===== config.mk =====
export PLATFORM = ihp-sg13g2
export DESIGN_NAME = fifo_rd_packer
export DESIGN_NICKNAME = d
export VERILOG_FILES = /design/src/rtl/fifo_rd_packer.sv
export SDC_FILE = /design/constraint.sdc
export NUM_CORES = 1
export LEC_CHECK = 0
export BUFFER_PORTS_ARGS = -buffer_cell sg13g2_buf_2
export CELL_PAD_IN_SITES_DETAIL_PLACEMENT = 0
export CELL_PAD_IN_SITES_GLOBAL_PLACEMENT = 1
export CORE_ASPECT_RATIO = 0.6
export CORE_MARGIN = 30
export CORE_UTILIZATION = 44
export CTS_CLUSTER_DIAMETER = 40
export DETAILED_ROUTE_END_ITERATION = 12
export PLACE_DENSITY_LB_ADDON = 0.12
export REMOVE_ABC_BUFFERS = 1
export SETUP_SLACK_MARGIN = 0.05
export SYNTH_ARGS = -nofsm -noshare
export SYNTH_HDL_FRONTEND = slang
export SYNTH_SLANG_ARGS = --single-unit

===== constraint.sdc =====
create_clock -name clk -period 1.38 [get_ports clk]
set_clock_uncertainty 0.05 [all_clocks]
set_input_delay 0.276 -clock clk [delete_from_list [all_inputs] [get_ports clk]]
set_output_delay 0.276 -clock clk [all_outputs]
set_load 0.05 [all_outputs]

===== src/rtl/fifo_rd_packer.sv =====
// Pops bytes from a FIFO read port and packs them little-endian into 32-bit words.
// A word is presented when four bytes are captured, or early on flush / idle timeout.
module fifo_rd_packer #(
  parameter int TIMEOUT = 32
) (
  input  logic        clk,
  input  logic        rst,
  input  logic        buf_emp,
  input  logic [7:0]  buf_out,
  output logic        re_en,
  input  logic        flush,
  output logic [31:0] word_out,
  output logic [2:0]  byte_cnt,
  output logic        word_vld,
  input  logic        word_rdy
);

  typedef enum logic {FILL = 1'b0, HOLD = 1'b1} state_t;

  localparam logic [7:0] TMO_LAST = 8'(TIMEOUT - 1);

  state_t      state_q, state_d;
  logic [2:0]  lanes_q, lanes_d;
  logic        rd_pend_q;
  logic        flush_req_q, flush_req_d;
  logic [7:0]  tmo_q, tmo_d;
  logic [31:0] word_q, word_d;
  logic [2:0]  cnt_q, cnt_d;
  logic        vld_q, vld_d;
  logic [3:0]  inflight;

  // Bytes already captured plus the one still returning from the FIFO.
  assign inflight = {1'b0, lanes_q} + {3'b000, rd_pend_q};

  always_comb begin
    state_d     = state_q;
    lanes_d     = lanes_q;
    flush_req_d = flush_req_q;
    tmo_d       = tmo_q;
    word_d      = word_q;
    cnt_d       = cnt_q;
    vld_d       = vld_q;
    re_en       = 1'b0;

    case (state_q)
      FILL: begin
        re_en = !rst && !buf_emp && !flush_req_q && (inflight < 4'd4);

        if (rd_pend_q) begin
          word_d[{lanes_q[1:0], 3'b000} +: 8] = buf_out;
          lanes_d = lanes_q + 3'd1;
        end

        if (flush) flush_req_d = 1'b1;

        if (rd_pend_q || lanes_q == 3'd0) begin
          tmo_d = 8'd0;
        end else if (buf_emp) begin
          tmo_d = tmo_q + 8'd1;
        end
        if (lanes_q != 3'd0 && tmo_q == TMO_LAST) flush_req_d = 1'b1;

        // A pending flush waits for the in-flight byte so nothing is lost.
        if (rd_pend_q && lanes_q == 3'd3) begin
          state_d = HOLD;
          cnt_d   = 3'd4;
          vld_d   = 1'b1;
          tmo_d   = 8'd0;
        end else if (flush_req_q && !rd_pend_q) begin
          if (lanes_q != 3'd0) begin
            state_d = HOLD;
            cnt_d   = lanes_q;
            vld_d   = 1'b1;
            tmo_d   = 8'd0;
          end else begin
            flush_req_d = 1'b0;
          end
        end
      end

      HOLD: begin
        if (word_rdy) begin
          state_d     = FILL;
          lanes_d     = 3'd0;
          flush_req_d = 1'b0;
          tmo_d       = 8'd0;
          word_d      = 32'd0;
          cnt_d       = 3'd0;
          vld_d       = 1'b0;
        end
      end

      default: state_d = FILL;
    endcase
  end

  always_ff @(posedge clk) begin
    if (rst) begin
      state_q     <= FILL;
      lanes_q     <= 3'd0;
      rd_pend_q   <= 1'b0;
      flush_req_q <= 1'b0;
      tmo_q       <= 8'd0;
      word_q      <= 32'd0;
      cnt_q       <= 3'd0;
      vld_q       <= 1'b0;
    end else begin
      state_q     <= state_d;
      lanes_q     <= lanes_d;
      rd_pend_q   <= re_en;
      flush_req_q <= flush_req_d;
      tmo_q       <= tmo_d;
      word_q      <= word_d;
      cnt_q       <= cnt_d;
      vld_q       <= vld_d;
    end
  end

  assign word_out = word_q;
  assign byte_cnt = cnt_q;
  assign word_vld = vld_q;

endmodule


# [Word level (Yosys, flattened, before mapping)]
# Cells that the tools add are included.
[op_classes] add_sub_neg=4 n_lt_le_gt_ge=1 eq_ne=6 shifts=2 muxes=35 bitwise_logic=1 reduce_logical=15
[ops] operator="$mux W32" count=2
[ops] operator="$pmux W32 S2" count=1
[ops] operator="$mux W8" count=6
[ops] operator="$bwmux W32" count=1
[ops] operator="$shift A8 B7 Y32 const A" count=1
[ops] operator="$shiftx A8 B7 Y32" count=1
[ops] operator="$pmux W8 S2" count=1
[ops] operator="$mux W3" count=5
[ops] operator="$mux W1" count=14
[ops] operator="$pmux W3 S2" count=2
[ops] operator="$add A8 B1 Y8 const B" count=1
[ops] operator="$eq A8 B5 Y1 const B" count=1
[ops] operator="$neg A5 Y7" count=1
[ops] operator="$logic_and A1 B1 Y1" count=6
[ops] operator="$ne A3 B3 Y1 const B" count=2
[ops] operator="$pmux W1 S2" count=3
[ops] operator="$add A3 B1 Y4" count=1
[ops] operator="$logic_not A1 Y1" count=4
[ops] operator="$lt A4 B3 Y1 const B" count=1
[ops] operator="$ne A2 B2 Y1 const B" count=2
[ops] operator="$add A3 B1 Y3 const B" count=1
[ops] operator="$eq A3 B2 Y1 const B" count=1
[ops] operator="$logic_not A3 Y1" count=1
[ops] operator="$reduce_and A3 Y1" count=1
[ops] operator="4 further kinds" count=4
[totals] regBits=50 inputBits=13 wordCells=72

# [Longest topological paths before layout]
# Gate-level depths: netlist of run 1.
[depth] ltp_word=7 ltp_mapped=6 mapped_depth_nobuf=4

# [Least setup slack after synthesis of run 1]
# Ideal clock, no wire load.
[synth_path] kind="register to output" startpoint="reg state_q" endpoint="out re_en" arrival_time_ns=1.163 slack_ns=-0.109 path_stages_with_launch=4 n_path_buf=1 path_cell_list="dfrbpq_1 > buf_16 > or2_1 > nor4_1"
[synth_between] elab_chain_cells=1
[synth_rtl] element="start, declared" line_no="22" rtl="state_t state_q, state_d;"
[synth_rtl] element="start signal, assigned" line_no="108" rtl="state_q <= state_d;"
[synth_rtl] element="$mux W1" line_no="45" rtl="case (state_q)"
[synth_rtl] element="end, declared" line_no="10" rtl="output logic re_en,"
# No other way between the ends.

# [Worst setup path in the final report of run 1]
# Ends and elaborated chain as after synthesis.

==> impl_metrics.py, run 1 <==
metrics = {
    "cells_and_area": {
        "fillCellCount": 557,
        "num-nets-final": 394,
        "areaGrowthSynthToFinish_pct": 21.57,
        "drive_gt1_share_pct": 23.12,
        "n_antenna_cell": 0,
        "fin_util_pct": 55.85,
    },
    "global_routing": {
        "grt_overflow_total": 0,
        "antenna_found_initial": 0,
        "grt_pass1_vias": 2272,
        "grt_max_degree": 9,
        "grt_pass1_wl_um": 14510,
        "track_usage_pct": 4.923,
    },
    "cts": {
        "cts_tree": "done",
        "root_buffer": "buf_4",
        "clk_pin_slew_ns": 0.05,
        "clk_latency_ns": 0.24,
        "h-tree-depth": 3,
        "cts_buffers": 9,
        "clock_sinks": 50,
        "clock_path_buffers": 2,
        "holdBufCountCts": 0,
    },
    "critical_path": {
        "reg2reg_from": "state_q$_SDFF_PP0_",
        "path_max_fanout": 8,
        "crit_family": "simple AND/OR/NAND/NOR gates",
        "critPathSlowestCell": "dfrbpq_2",
        "cp-startpoint": "state_q$_SDFF_PP0_",
        "r2r_cells": 5,
        "r2r_slack_ns": 0.28,
        "cp-start-kind": "register",
        "worstPathArrival_ns": 0.91,
        "timing.rr.end": "word_out[18]$_SDFFE_PP0P_",
        "cp.required_ns": 1.05,
        "cp_cell_sequence": "or2_1 -> nor4_2 -> buf_8",
        "path_class": "register to primary output",
        "endpoint_kind": "primary output",
        "max_stage_delay_ns": 0.23,
        "cp_num_buf_inv": 1,
    },
    "logic_synthesis": {
        "avgSynthCellArea_um2": 17.44,
        "synth_area_leaders": "dfrbpq_1 54%, nand3_1 8.4%, a21oi_1 8.0%, nand2_1 5.9%, buf_16 2.0%",
        "synthCells": 260,
        "ys_types": 37,
        "ys_seq_area_share_pct": 54.02,
        "yosys-top-cells-count": "50 x dfrbpq_1, 42 x nand3_1, 40 x a21oi_1, 37 x nand2_1, 10 x o21ai_1",
        "yosysWarningCount": 1,
        "ys_ff_latch": 50,
        "synth_ff_type": "dfrbpq_1",
        "yosysTopAreaCell": "dfrbpq_1",
        "yosys.area.top_type_share_pct": 54.02,
        "synth_area_um2": 4534,
        "synth.most_common_cell": "dfrbpq_1",
    },
    "routing": {
        "drc_errors": 0,
        "drt-vias-per-instance": 5.358,
        "wl_um": 9551,
        "route.vias.total": 2063,
        "drtPass1Iterations": 4,
        "drt_iter0_markers": 90,
        "wl_per_cell_um": 24.81,
        "antenna_left": 0,
    },
    "run": {
        "cap_violations": 0,
    },
    "min_path": {
        "whs_path_depth": 2,
        "hold_start": "word_rdy",
        "hp-class": "primary input to register",
        "holdPathEnd": "state_q$_SDFF_PP0_",
    },
    "floorplanning": {
        "die_w_um": 191.1,
        "die_y_um": 138.6,
        "rows": 20,
        "initial_core_util_pct": 45.94,
        "core_um2": 9870,
        "die-area_um2": 26490,
        "n_tap_cell": 0,
        "ioPinCount": 50,
    },
    "sta": {
        "post-route-min-period_ns": 1.238,
        "rsz0062_at_grt": "false",
        "setup_ws_ns": 0.1421,
        "fin_hold_ws_ns": 0.1988,
        "worst_slew_pin_slew_ns": 0.3009,
        "slew_violations": 0,
        "hold_viol_final": 0,
        "post-route-period-util_pct": 89.70,
        "setup_viol": 0,
        "fmax_mhz": 807.8,
        "drv_fanout": 0,
        "relSlewSlack_pct": 88.00,
    },
    "pwr": {
        "p_total_w": 0.002809,
        "powerDensity_nw_per_um2": 509.6,
        "total_leakage_power_nw": 291.7,
        "irDropWorstVdd_uv": 8007,
    },
    "placed_design": {
        "dp_hpwl_um": 7753,
        "post-place-ws_ns": 0.2081,
        "routabilityCongestion": 0.5128,
        "portBuffers": 49,
    },
    "run_status": {
        "outcome": "completed",
    },
}
==> sequential cells by signal, summed over array words and instances (netlist names) <==
| signal | count |
|---|---|
| word_out | 32 |
| tmo_q | 8 |
| byte_cnt | 3 |
| lanes_q | 3 |
| flush_req_q | 1 |
| rd_pend_q | 1 |
| state_q | 1 |
| word_vld | 1 |
==> cell families (layout without fill, tap and decap cells) <==
| family | count (synthesis) | in the layout | synth area share, % |
|---|---|---|---|
| and+or+nand+nor | 122 | 122 | 25.21 |
| other | 1 | 50 | 0.1601 |
| muxes | 2 | 2 | 0.8003 |
| AOI/OAI and AO/OA | 57 | 57 | 12.12 |
| buffers and inverters | 22 | 98 | 5.762 |
| xor gates and xnor gates | 6 | 6 | 1.921 |
| DFF | 50 | 50 | 54.02 |
==> worst max-delay path by stage <==
stage                 end  slack [ns]  depth (start not counted)
finish              re_en        0.14                          3
global route        re_en        0.06                          3
CTS                 re_en        0.05                          3
detailed placement  re_en        0.21                          4
global placement    re_en        0.21                          4
floorplan           re_en       -0.09                          2
==> worst register-to-register path, stage delays in order (launching register included) <==
cell      delay, ns
dfrbpq_2       0.23
nand2b_2       0.13
buf_1          0.11
nor3_2         0.26
nand2_1        0.11
a21oi_1        0.08
==> final cells by class <==
cell class,instances,area (um^2),share of cell area [%]
clock buffer,9,130.6,2.370
clock inverter,6,32.66,0.5925
inverter,7,47.17,0.8558
multi-input combinational,187,1827,33.15
sequential,50,2455,44.54
tie,50,362.9,6.583
timing repair buffer,76,656.8,11.92
==> power by group <==
group	internal (W)	switching (W)	total, W
clock	0.000254	0.000325	0.000579
combinational	0.0000682	0.000149	0.000217
sequential	0.00199	0.0000183	0.00201
total	0.00232	0.000492	0.00281
==> layer usage <==
metal   vias up  track usage (%)  wire [um]
Metal4        0                0         74
Metal2      895            10.40       4504
Metal3       22            9.331       4972
Metal5        -                0          0
Metal1     1146                -          -
==> per-stage QoR <==
stage | instances | area, um^2 | TNS (ns)
floorplan | 294 | 4676 | -0.09045
global placement | 368 | 5303 | 0
detailed placement | 368 | 5303 | 0
CTS | 383 | 5474 | 0
global route | 385 | 5512 | 0
finish | 385 | 5512 | 0
==> cell usage in the layout, fill, tap and decap left out, drive strengths merged, types with 3 or more instances in the layout <==
master,count
nand2,39
dfrbpq,50
nor4,6
buf,85
inv,13
tiehi,50
xnor2,3
nor3,8
nor2b,4
nand2b,3
o21ai,10
or3,3
or2,3
a21oi,43
xor2,3
nand3,42
nor2,11
==> repair_timing <==
| item | in CTS | in global routing |
|---|---|---|
| cloned | 0 | 0 |
| endpoints found under the setup margin | 1 | 1 |
| pin swaps | 1 | 2 |
| gates resized for setup | 2 | 4 |
| setup buffers | 0 | 2 |
Power figures use the tool's default switching activity.
==> run 2: changes to the inputs <==
--- a/config.mk
+++ b/config.mk
@@ -6,14 +6,15 @@
 export NUM_CORES = 1
 export LEC_CHECK = 0
 export BUFFER_PORTS_ARGS = -buffer_cell sg13g2_buf_2
+export CAP_MARGIN = 20
 export CELL_PAD_IN_SITES_DETAIL_PLACEMENT = 0
 export CELL_PAD_IN_SITES_GLOBAL_PLACEMENT = 1
 export CORE_ASPECT_RATIO = 0.6
 export CORE_MARGIN = 30
-export CORE_UTILIZATION = 44
+export CORE_UTILIZATION = 48
 export CTS_CLUSTER_DIAMETER = 40
 export DETAILED_ROUTE_END_ITERATION = 12
-export PLACE_DENSITY_LB_ADDON = 0.12
+export PLACE_DENSITY_LB_ADDON = 0.2
 export REMOVE_ABC_BUFFERS = 1
 export SETUP_SLACK_MARGIN = 0.05
 export SYNTH_ARGS = -nofsm -noshare
==> constraint.sdc (replaced) <==
create_clock -name clk -period 1.45 [get_ports clk]
set_clock_uncertainty 0.05 [all_clocks]
set_input_delay 0.29 -clock clk [delete_from_list [all_inputs] [get_ports clk]]
set_output_delay 0.29 -clock clk [all_outputs]
set_load 0.05 [all_outputs]
==> impl_metrics.py, run 2 (synthesis results as in run 1) <==
metrics = {
    "critical_path": {
        "r2r_cells": 6,
        "max_stage_delay_ns": 0.23,
        "path_max_fanout": 8,
        "worstPathArrival_ns": 0.96,
        "path_class": "register to primary output",
        "cp_cell_sequence": "or2_2 -> nor4_2 -> buf_8",
        "critPathSlowestCell": "dfrbpq_2",
        "endpoint_kind": "primary output",
        "reg2reg_from": "lanes_q[0]$_SDFFE_PP0P_",
        "timing.rr.end": "word_out[31]$_SDFFE_PP0P_",
        "r2r_slack_ns": 0.24,
        "cp.required_ns": 1.11,
        "cp-start-kind": "register",
    },
    "global_routing": {
        "track_usage_pct": 5.180,
        "grt_util_metal3_pct": 9.529,
        "gr-usage-metal4_pct": 0,
        "grt_overflow_total": 0,
        "grt_max_degree": 9,
        "metal2_usage_pct": 11.36,
        "grt_pass1_vias": 2214,
        "grt_pass1_wl_um": 14370,
        "gr-max-usage-layer": "Metal2",
        "antenna_found_initial": 0,
    },
    "cells_and_area": {
        "num-nets-final": 393,
        "largest_reg_flops": 32,
        "layout_common_cells": "50 x tiehi, 48 x dfrbpq_1, 48 x buf_2",
        "drive_gt1_share_pct": 22.92,
        "areaGrowthSynthToFinish_pct": 21.37,
        "fillCellCount": 493,
        "fin_area_um2": 5503,
        "n_antenna_cell": 0,
        "mostFrequentLayoutCell": "tiehi",
    },
    "routing": {
        "wl_um": 9691,
        "wl_per_cell_um": 25.24,
        "drtPass1Iterations": 4,
        "antenna_left": 0,
        "drt_iter0_markers": 84,
        "drt-vias-per-instance": 5.536,
        "route.vias.total": 2126,
        "drc_errors": 0,
    },
    "floorplanning": {
        "die-area_um2": 25090,
        "initial_core_util_pct": 50.59,
        "rows": 19,
        "ioPinCount": 50,
        "n_tap_cell": 0,
        "core_um2": 8963,
        "die_w_um": 185.5,
        "die_y_um": 135.3,
    },
    "cts": {
        "cts_tree": "done",
        "h-tree-depth": 3,
        "clk_pin_slew_ns": 0.05,
        "clk_latency_ns": 0.24,
        "root_buffer": "buf_4",
        "clock_sinks": 50,
        "clock_path_buffers": 2,
        "cts_buffers": 9,
        "holdBufCountCts": 0,
    },
    "sta": {
        "post-route-min-period_ns": 1.302,
        "hold_viol_final": 0,
        "drv_fanout": 0,
        "worst_slew_pin_slew_ns": 0.4055,
        "setup_ws_ns": 0.1483,
        "post-route-period-util_pct": 89.77,
        "setup_viol": 0,
        "rsz0062_at_grt": "false",
        "fmax_mhz": 768.2,
        "relSlewSlack_pct": 83.83,
        "slew_violations": 0,
    },
    "min_path": {
        "whs_path_depth": 3,
        "holdPathEnd": "word_out[19]$_SDFFE_PP0P_",
        "hp-class": "primary input to register",
        "hold_start": "buf_out[3]",
    },
    "placed_design": {
        "portBuffers": 49,
        "post-place-ws_ns": 0.2052,
        "routabilityCongestion": 0.5086,
        "dp_hpwl_um": 7781,
        "postPlaceCellArea_um2": 5280,
    },
    "run": {
        "cap_violations": 0,
    },
    "pwr": {
        "total_leakage_power_nw": 235.4,
        "irDropWorstVdd_uv": 6130,
        "powerDensity_nw_per_um2": 484.5,
        "p_total_w": 0.002666,
    },
    "run_status": {
        "outcome": "completed",
    },
}
-- run 2: cell count changes in the layout (fill, tap and decap cells not counted), sizes merged --
cell / delta
buf: -1
-- run 2: where the power goes --
part	internal, W	total, W	switching (W)
logic	0.0000631	0.000206	0.000143
registers	0.00190	0.00192	0.0000178
clock network	0.000241	0.000545	0.000303
-- run 2: metal layers --
metal | wire, um | vias to the layer above | share of wire, %
Metal4 | 99 | 0 | 1.0
Metal3 | 4927 | 21 | 51
Metal2 | 4664 | 967 | 48
Metal5 | 0 | - | 0
Metal1 | - | 1138 | -
-- run 2: how the worst max path moves through the flow --
| stage | startpoint | to | slack (ns) | cells after the start |
|---|---|---|---|---|
| finish | state_q$_SDFF_PP0_ | re_en | 0.15 | 3 |
| global placement | rst | re_en | 0.26 | 4 |
| floorplan | state_q$_SDFF_PP0_ | re_en | -0.03 | 2 |
| detailed placement | word_rdy | word_out[31]$_SDFFE_PP0P_ | 0.21 | 7 |
| global route | state_q$_SDFF_PP0_ | re_en | 0.08 | 3 |
| CTS | lanes_q[1]$_SDFFE_PP0P_ | re_en | 0.1 | 4 |
-- run 2: cell type report --
class	count	area (um^2)	area share, %
clock buffer	9	130.6	2.374
sequential	50	2453	44.58
clock inverter	6	32.66	0.5935
multi-input combinational	187	1829	33.23
timing repair buffer	75	647.7	11.77
inverter	7	47.17	0.8572
tie	50	362.9	6.594
-- run 2: repair_timing --
item,in CTS,in global routing
setup buffers,0,4
gates resized for setup,3,3
endpoints found under the setup margin,1,1
pin swaps,0,1
-- run 2: worst max-delay path: cells and delay by family, from the launching register on --
kind,cells,cell delay [ns]
simple gates,2,0.37
flops,1,0.23
buf+inv,1,0.13
-- run 2: stage by stage --
step	util [%]	std cells	hold WS, ns	TNS, ns
final	61.40	384	0.2079	0
after global routing	61.40	384	0.1928	0
after CTS	60.93	380	0.2023	0
after detailed placement	58.91	365	0.2398	0
after global placement	58.91	365	0.2367	0
after floorplan	-	294	0.2442	-0.03445
